$ cat src/rtl/mesh_link_port.sv
// rtl/mesh_link_port.sv - tile-side TX/RX buffering stage for one side of the mesh link
module mesh_link_port #(
  parameter int WIDTH    = 32,
  parameter int TX_DEPTH = 4,
  parameter int RX_DEPTH = 2
) (
  input  logic                          clk,
  input  logic                          rst,
  input  logic [WIDTH-1:0]              tx_data,
  input  logic                          tx_valid,
  output logic                          tx_ready,
  output logic [WIDTH-1:0]              send_data,
  output logic                          send_ready,
  input  logic                          send_done,
  input  logic [WIDTH-1:0]              recv_data,
  input  logic                          recv_valid,
  output logic                          recv_ready,
  output logic [WIDTH-1:0]              rx_data,
  output logic                          rx_valid,
  input  logic                          rx_ready,
  output logic [$clog2(TX_DEPTH+1)-1:0] tx_count,
  output logic [$clog2(RX_DEPTH+1)-1:0] rx_count,
  output logic                          err
);

  localparam int TAW = $clog2(TX_DEPTH);
  localparam int TCW = $clog2(TX_DEPTH + 1);
  localparam int RAW = $clog2(RX_DEPTH);
  localparam int RCW = $clog2(RX_DEPTH + 1);

  logic [WIDTH-1:0] tx_mem [TX_DEPTH];
  logic [TAW-1:0]   tx_wr_ptr, tx_rd_ptr;
  logic [WIDTH-1:0] rx_mem [RX_DEPTH];
  logic [RAW-1:0]   rx_wr_ptr, rx_rd_ptr;

  logic tx_push, tx_pop, rx_push, rx_pop;

  // Readiness is decoded from the counts only; a full FIFO never bypasses a same-cycle pop.
  assign tx_ready   = (tx_count != TCW'(TX_DEPTH)) & ~rst;
  assign send_ready = (tx_count != '0);
  assign send_data  = tx_mem[tx_rd_ptr];
  assign recv_ready = (rx_count != RCW'(RX_DEPTH)) & ~rst;
  assign rx_valid   = (rx_count != '0);
  assign rx_data    = rx_mem[rx_rd_ptr];

  assign tx_push = tx_valid & tx_ready;
  assign tx_pop  = send_done & send_ready;
  assign rx_push = recv_valid & recv_ready;
  assign rx_pop  = rx_valid & rx_ready;

  // TX storage write; contents are deliberately left out of reset.
  always_ff @(posedge clk) begin
    if (tx_push) tx_mem[tx_wr_ptr] <= tx_data;
  end

  // TX pointers and occupancy; pointers wrap naturally, the count separates full from empty.
  always_ff @(posedge clk) begin
    if (rst) begin
      tx_wr_ptr <= '0;
      tx_rd_ptr <= '0;
      tx_count  <= '0;
    end else begin
      if (tx_push) tx_wr_ptr <= tx_wr_ptr + TAW'(1);
      if (tx_pop)  tx_rd_ptr <= tx_rd_ptr + TAW'(1);
      if (tx_push && !tx_pop)      tx_count <= tx_count + TCW'(1);
      else if (tx_pop && !tx_push) tx_count <= tx_count - TCW'(1);
    end
  end

  // RX storage write from the link.
  always_ff @(posedge clk) begin
    if (rx_push) rx_mem[rx_wr_ptr] <= recv_data;
  end

  // RX pointers and occupancy.
  always_ff @(posedge clk) begin
    if (rst) begin
      rx_wr_ptr <= '0;
      rx_rd_ptr <= '0;
      rx_count  <= '0;
    end else begin
      if (rx_push) rx_wr_ptr <= rx_wr_ptr + RAW'(1);
      if (rx_pop)  rx_rd_ptr <= rx_rd_ptr + RAW'(1);
      if (rx_push && !rx_pop)      rx_count <= rx_count + RCW'(1);
      else if (rx_pop && !rx_push) rx_count <= rx_count - RCW'(1);
    end
  end

  // Sticky link-side protocol error: consume from empty TX, or deliver into full RX.
  always_ff @(posedge clk) begin
    if (rst) begin
      err <= 1'b0;
    end else if ((send_done && !send_ready) || (recv_valid && !recv_ready)) begin
      err <= 1'b1;
    end
  end

endmodule

$ cat config.mk
export PLATFORM = asap7
export DESIGN_NAME = mesh_link_port
export DESIGN_NICKNAME = d
export VERILOG_FILES = /design/src/rtl/mesh_link_port.sv
export SDC_FILE = /design/constraint.sdc
export NUM_CORES = 1
export LEC_CHECK = 0
export BUFFER_PORTS_ARGS = -buffer_cell BUFx4_ASAP7_75t_R
export CAP_MARGIN = 0
export CORE_ASPECT_RATIO = 1.75
export CORE_MARGIN = 1.5
export CORE_UTILIZATION = 38
export CORNER = BC
export DETAILED_ROUTE_END_ITERATION = 8
export PLACE_DENSITY_LB_ADDON = 0.25
export RECOVER_POWER = 100
export SETUP_SLACK_MARGIN = 30.0
export SYNTH_ARGS = -nofsm -noshare
export SYNTH_HDL_FRONTEND = slang
export SYNTH_SLANG_ARGS = --single-unit
export TNS_END_PERCENT = 30
$ cat constraint.sdc
# times in ps, capacitances in fF
create_clock -name clk -period 160 [get_ports clk]
set_input_delay 16 -clock clk [delete_from_list [all_inputs] [get_ports clk]]
set_output_delay 16 -clock clk [all_outputs]
set_load 3 [all_outputs]
==> results of run 1 <==
==> cell families after synthesis <==
logic type | share of synthesized area (%)
compound gates | 26.7
simple gates | 18.3
buf+inv | 11.0
flops | 43.7
xor+xnor | 0.348
==> registers in the layout (all words and copies together) (netlist names), named ones only <==
register	cells
tx_mem	128
tx_count	3
rx_rd_ptr	1
tx_rd_ptr	2
rx_wr_ptr	1
rx_count	2
err	1
tx_wr_ptr	2
rx_mem	64
==> Yosys cell counts <==
master	number
DFFHQNx1	207
AO21x1	196
INVx1	173
AND3x1	138
NAND2x1	102
OA21x2	71
BUFx2	62
AOI21x1	37
OA211x2	37
NOR2x1	35
AO21x2	30
BUFx3	13
BUFx4f	6
BUFx6f	6
AND2x2	5
OR3x1	5
OAI21x1	3
INVx2	2
NAND2x2	2
XOR2x2	2
AO32x1	1
AOI211x1	1
BUFx12f	1
OA22x2	1
OR2x2	1
XNOR2x2	1
==> metal layers <==
| layer | GRT usage, % | share of wire [%] | up-vias |
|---|---|---|---|
| M2 | 17.4 | 37 | 5888 |
| M1 | - | - | 4437 |
| M7 | 0 | 0 | - |
| M6 | 0 | 0 | 0 |
| M3 | 18.6 | 53 | 482 |
| M4 | 1.98 | 7.7 | 54 |
| M5 | 1.46 | 2.1 | 0 |
==> power by group through the flow <==
stage | logic, mW | registers, mW | clock network, mW
2_1_floorplan | 1.44 | 2.97 | 0
3_3_place_gp | 1.90 | 2.99 | 0
3_5_place_dp | 1.91 | 2.99 | 0
4_1_cts | 2.17 | 2.94 | 1.45
5_1_grt | 2.27 | 2.96 | 1.49
6_report | 2.17 | 2.94 | 1.43
==> timing repair <==
action / 4_1_cts / 5_1_grt
resized for setup: 209 / 19
cloned: 20 / 1
endpoints found under the hold margin: 206 / 5
hold buffers: 163 / 4
pin swaps: 101 / 67
setup endpoints to repair: 277 / 279
setup buffers: 20 / 1
==> worst paths after layout <==
path | cells after the start | start | end
max reg2reg | 8 | tx_count[0]$_SDFFE_PP0P_ | tx_mem[2][17]$_DFFE_PP_
min | 4 | tx_data[11] | tx_mem[0][11]$_DFFE_PP_
max | 6 | register | send_data[2]
min reg2reg | 1 | err$_SDFFE_PP0P_ | err$_SDFFE_PP0P_
==> layout make-up <==
type	count	area [µm²]
clock buffers	18	4.34
clock inverters	1	0.0729
fillers	1797	169
inverters	175	7.80
multi-input cells	670	64.3
flip-flops and latches	207	60.4
well taps	184	5.37
repair buffers	430	45.1
==> worst min-delay path: stages <==
cell	delay [ps]
BUFx2	11
BUFx4	17
BUFx2	15
AO21x1	16
==> summary.txt, run 1 <==
Outcome
  • Status: finished with violations
  • Violated checks: setup timing

Cells and area
  • Most frequent cells in the layout: DFFHQNx1 (204), AO21x1 (196), BUFx2 (177)
  • Design area: 187 µm²
  • Leading cell type in the layout, fill and taps excluded: DFFHQNx1
  • Non-filler cells in the finished layout: 1685
  • Final core utilization: 52.5%
  • Synth-to-Final Area Change: 35.6%
  • Antenna Cells: 0
  • Total Nets Final: 1566
  • Layout cell share with drive strength beyond 1: 42.2%

Clocking
  • Bufs on Longest Clock Path: 3
  • CTS clk-pin slew, worst paths: 18 ps
  • # H-tree levels: 1
  • CTS buffer count: 12
  • TritonCTS Sinks: 207
  • Root Driver: BUFx8
  • CTS tree: built
  • Clock Latency Late Sink: 62 ps

Synthesis
  • Sequential fraction of the synthesis area: 43.7%
  • Syn_nets: 1208
  • Seq cells post-synth: 207
  • Post-Syn Instances: 1138
  • Area leader, netlist: DFFHQNx1
  • Avg Inst Size Synth: 0.121 µm²
  • Yosys top cell area share: 43.7%
  • Post-Syn Area: 138 µm²
  • Synth cell types: 26
  • Ranking of synthesized cells by area: DFFHQNx1 (44%), AO21x1 (12%), AND3x1 (8.7%)
  • Synthesis warning total: 1

Worst hold path
  • Worst Hold Class: in2reg

STA
  • Slew HR: 82.8%
  • RSZ-0062 raised after global routing: true
  • Fin Hold WS: 1.79 ps
  • Worst Max-Slew Pin Slew: 55.0 ps
  • Setup Skew: 5.97 ps
  • Setup TNS: -6071 ps
  • Slew Limit Fails: 0
  • Final hold vios: 0
  • Setup violation total in the final timing report: 202
  • Maximum clock rate: 4130 MHz
  • Fin crit share: 151%
  • Fin crit period: 242 ps
  • Final WS setup: -82.0 ps

GRT
  • Gr usage total: 8.21%
  • GR Overflow Total: 0
  • Vias in the first global route: 10421
  • Largest net degree at the start of global routing: 34
  • First-pass GRT wire length: 5.32 mm

Placement
  • DP Cell Count: 1457
  • Port Buf Inserts: 143
  • Placed wire-length estimate: 2.22 mm
  • Placement Cell Area: 160 µm²
  • RD Place Congestion: 0.547
  • Dpl ws: -26.4 ps

Detailed routing
  • Residual DRC count: 0
  • WL/cell: 2.03 µm
  • DRT Pass-1 Iters: 4
  • Detailed Route WL: 3.41 mm
  • Vias: 10861
  • Initial DRC count: 251
  • M3 routed WL: 1.81 mm
  • Routed length on M2: 1.27 mm
  • ANT nets after route: 0
  • Vias per cell: 6.45
  • M4 wire length: 262 µm

Worst setup path
  • Arr. time, crit path: 226 ps
  • CP max-delay cell: DFFHQNx3
  • Slowest Stage Delay on Critical Path: 53 ps
  • Crit path cell chain: BUFx6f, BUFx4f, NAND2x1, OA211x2, AO21x1, BUFx4
  • R2r setup slk: -26 ps
  • Worst setup EP type: output pin
  • Top delay family on crit path: buffers and inverters
  • CP bufs+invs: 3
  • Crit Path Max Fanout: 8
  • Setup crit start kind: register
  • Worst EP required: 144 ps
  • Setup CP Type: reg2out

Pwr
  • Worst vdd ir: 10.9 mV
  • Switching share of power: 28.0%
  • Leakage power: 129 nW
  • Logic gate share of total power: 33.2%
  • PD cells: 34900 mW/mm²
  • Psw: 1.83 mW
  • Sequential fraction of design power: 45.0%
  • Overall Power: 6.54 mW
  • Clock power frac: 21.8%
  • Pint: 4.71 mW

Floorplan
  • Rows: 92
  • Core box area: 357 µm²
  • Die width: 17.4 µm
  • Initial core utilization: 38.7%
  • Ports: 144
  • Total die area: 492 µm²
  • Height of the die: 28.2 µm

Run
  • Max cap viols: 0
Note: power is estimated with default switching activity, not from simulation.
==> run 2: changes to the inputs <==
CORE_ASPECT_RATIO = unset   (was 1.75)
TNS_END_PERCENT = unset   (was 30)
==> run 2 against run 1 <==
  * The run still ends with setup timing unresolved
  * Largest cell class unchanged
  * Worst hold slack improved by 2.8 ps
  * Cell count increased by 6.0%
  * Utilization grew 5.7 points
==> summary.txt, run 2 (synthesis results as in run 1) <==
Outcome
  • Status: finished with violations (unchanged)
  • Violated checks: setup timing (unchanged)

Detailed routing
  • Vias per cell: 6.60 (was 6.45)
  • Detailed Route WL: 3.82 mm (was 3.41 mm)
  • ANT nets after route: 0 (unchanged)
  • Initial DRC count: 208 (was 251)
  • Vias: 11779 (was 10861)
  • WL/cell: 2.14 µm (was 2.03 µm)
  • DRT Pass-1 Iters: 4 (unchanged)
  • Residual DRC count: 0 (unchanged)

Placement
  • RD Place Congestion: 0.534 (was 0.547)
  • Placed wire-length estimate: 2.13 mm (was 2.22 mm)
  • Placement Cell Area: 160 µm² (about the same)
  • DP Cell Count: 1407 (was 1457)
  • Dpl ws: -16.0 ps (was -26.4 ps)
  • Port Buf Inserts: 143 (unchanged)

Clocking
  • Bufs on Longest Clock Path: 3 (unchanged)
  • CTS clk-pin slew, worst paths: 12 ps (was 18 ps)
  • Clock Latency Late Sink: 71 ps (was 62 ps)
  • Root Driver: BUFx4 (was BUFx8)
  • CTS tree: built (unchanged)
  • TritonCTS Sinks: 207 (unchanged)
  • # H-tree levels: 1 (unchanged)
  • CTS buffer count: 25 (was 12)

Floorplan
  • Total die area: 487 µm² (was 492 µm²)
  • Rows: 70 (was 92)
  • Core box area: 359 µm² (was 357 µm²)
  • Ports: 144 (unchanged)
  • Height of the die: 22.1 µm (was 28.2 µm)
  • Initial core utilization: 38.5% (was 38.7%)
  • Die width: 22.1 µm (was 17.4 µm)

Worst setup path
  • Worst setup EP type: output pin (unchanged)
  • FF-to-FF Start: tx_count[0]$_SDFFE_PP0P_ (unchanged)
  • Setup CP Type: reg2out (unchanged)
  • Arr. time, crit path: 235 ps (was 226 ps)
  • R2r worst-path depth: 8 (unchanged)
  • Worst EP required: 144 ps (about the same)
  • Critical R2R Capture: tx_mem[2][17]$_DFFE_PP_ (unchanged)
  • Setup crit start kind: register (unchanged)
  • Crit Path Max Fanout: 7 (was 8)
  • R2r setup slk: -28 ps (was -26 ps)

Cells and area
  • Layout cell share with drive strength beyond 1: 51.8% (was 42.2%)
  • Largest register FFs: 128 (unchanged)
  • Leading cell type in the layout, fill and taps excluded: BUFx2 (was DFFHQNx1)
  • Antenna Cells: 0 (unchanged)
  • Largest regs: tx_mem: 128 flops, rx_mem: 64 flops, tx_count: 3 flops (unchanged)
  • Largest reg by FF count: tx_mem (unchanged)
  • Non-filler cells in the finished layout: 1786 (was 1685)
  • Final core utilization: 58.2% (was 52.5%)
  • Synth-to-Final Area Change: 51.3% (was 35.6%)
  • Design area: 209 µm² (was 187 µm²)
  • Most frequent cells in the layout: BUFx2 (248), DFFHQNx1 (204), INVx1 (168) (was DFFHQNx1 (204), AO21x1 (196), BUFx2 (177))
  • Total Nets Final: 1698 (was 1566)

STA
  • Setup TNS: -7760 ps (was -6071 ps)
  • Final hold vios: 0 (unchanged)
  • Setup Skew: 3.42 ps (was 5.97 ps)
  • Slew Limit Fails: 0 (unchanged)
  • Slew HR: 84.7% (was 82.8%)
  • Setup violation total in the final timing report: 262 (was 202)
  • Fin Hold WS: 4.59 ps (was 1.79 ps)
  • Worst Max-Slew Pin Slew: 49.1 ps (was 55.0 ps)
  • Maximum clock rate: 3980 MHz (was 4130 MHz)
  • Fin crit period: 251 ps (was 242 ps)
  • RSZ-0062 raised after global routing: true (unchanged)
  • Final WS setup: -91.2 ps (was -82.0 ps)
  • Fin crit share: 157% (was 151%)

Worst hold path
  • Cells on Worst Hold Path: 6 (was 4)
  • Hold Path Sink: err$_SDFFE_PP0P_ (was tx_mem[0][11]$_DFFE_PP_)
  • Worst Hold Class: in2reg (unchanged)
  • Hold Crit Start: recv_valid (was tx_data[11])

GRT
  • GR Layer Usage M3: 19.4% (was 18.6%)
  • Gr usage total: 9.18% (was 8.21%)
  • First-pass GRT wire length: 5.82 mm (was 5.32 mm)
  • M4 Track Usage GR: 2.06% (was 1.98%)
  • GR Overflow Total: 0 (unchanged)
  • M2 GRT Util: 21.1% (was 17.4%)
  • Largest net degree at the start of global routing: 34 (unchanged)
  • Vias in the first global route: 11074 (was 10421)
  • Gr busiest metal: M2 (was M3)

Pwr
  • Overall Power: 7.16 mW (was 6.54 mW)
  • PD cells: 34200 mW/mm² (was 34900 mW/mm²)
  • Leakage power: 152 nW (was 129 nW)
  • Worst vdd ir: 8.20 mV (was 10.9 mV)

Run
  • Max cap viols: 0 (unchanged)
## run 2: cell types whose count changed in the layout (fill, tap and decap cells not counted), sizes merged
| cell | change |
|---|---|
| BUF | +147 |
| OA211 | -2 |
## run 2: critical path, cell delays in order (launching register included)
cell      delay [ps]
DFFHQNx3          55
BUFx12f           19
BUFx12f           16
NAND2x1            6
OA211x2           25
AO21x2            21
BUFx6f            14
## run 2: what timing repair did
action / 4_1_cts / 5_1_grt
setup buffers: 44 / 10
pin swaps: 104 / 28
endpoints found under the setup margin: 277 / 281
cloned: 42 / 2
endpoints found under the hold margin: 207 / 2
resized for setup: 332 / 62
hold buffers: 235 / 1
## run 2: worst max-delay path by stage
stage                                    endpoint  slack (ps)  depth (start not counted)
after floorplan           tx_mem[2][10]$_DFFE_PP_         -15                          8
after global placement               send_data[9]         -16                          5
after detailed placement             send_data[9]         -16                          5
after CTS                           send_data[28]         -91                          6
after global routing                send_data[28]        -100                          6
final                               send_data[28]         -91                          6
## run 2: layout make-up
class,instances,area (µm²)
inverter,175,7.89
tap,140,4.08
sequential,207,60.4
clock buffer,44,6.46
timing repair buffer,551,63.2
multi-input combinational,668,67.0
clock inverter,1,0.0729
fill,1753,150
## run 2: routing by layer
layer	routed length [µm]	up-vias
M2	1500	6362
M4	313	117
M5	117	0
M1	-	4708
M3	1880	592
M7	0	-
M6	0	0
## run 2: report_power, final
group	switching (mW)	internal (mW)	total, mW
Sequential	0.295	2.68	2.98
Combinational	0.956	1.50	2.46
Clock	0.728	0.991	1.72
Total	1.98	5.18	7.16
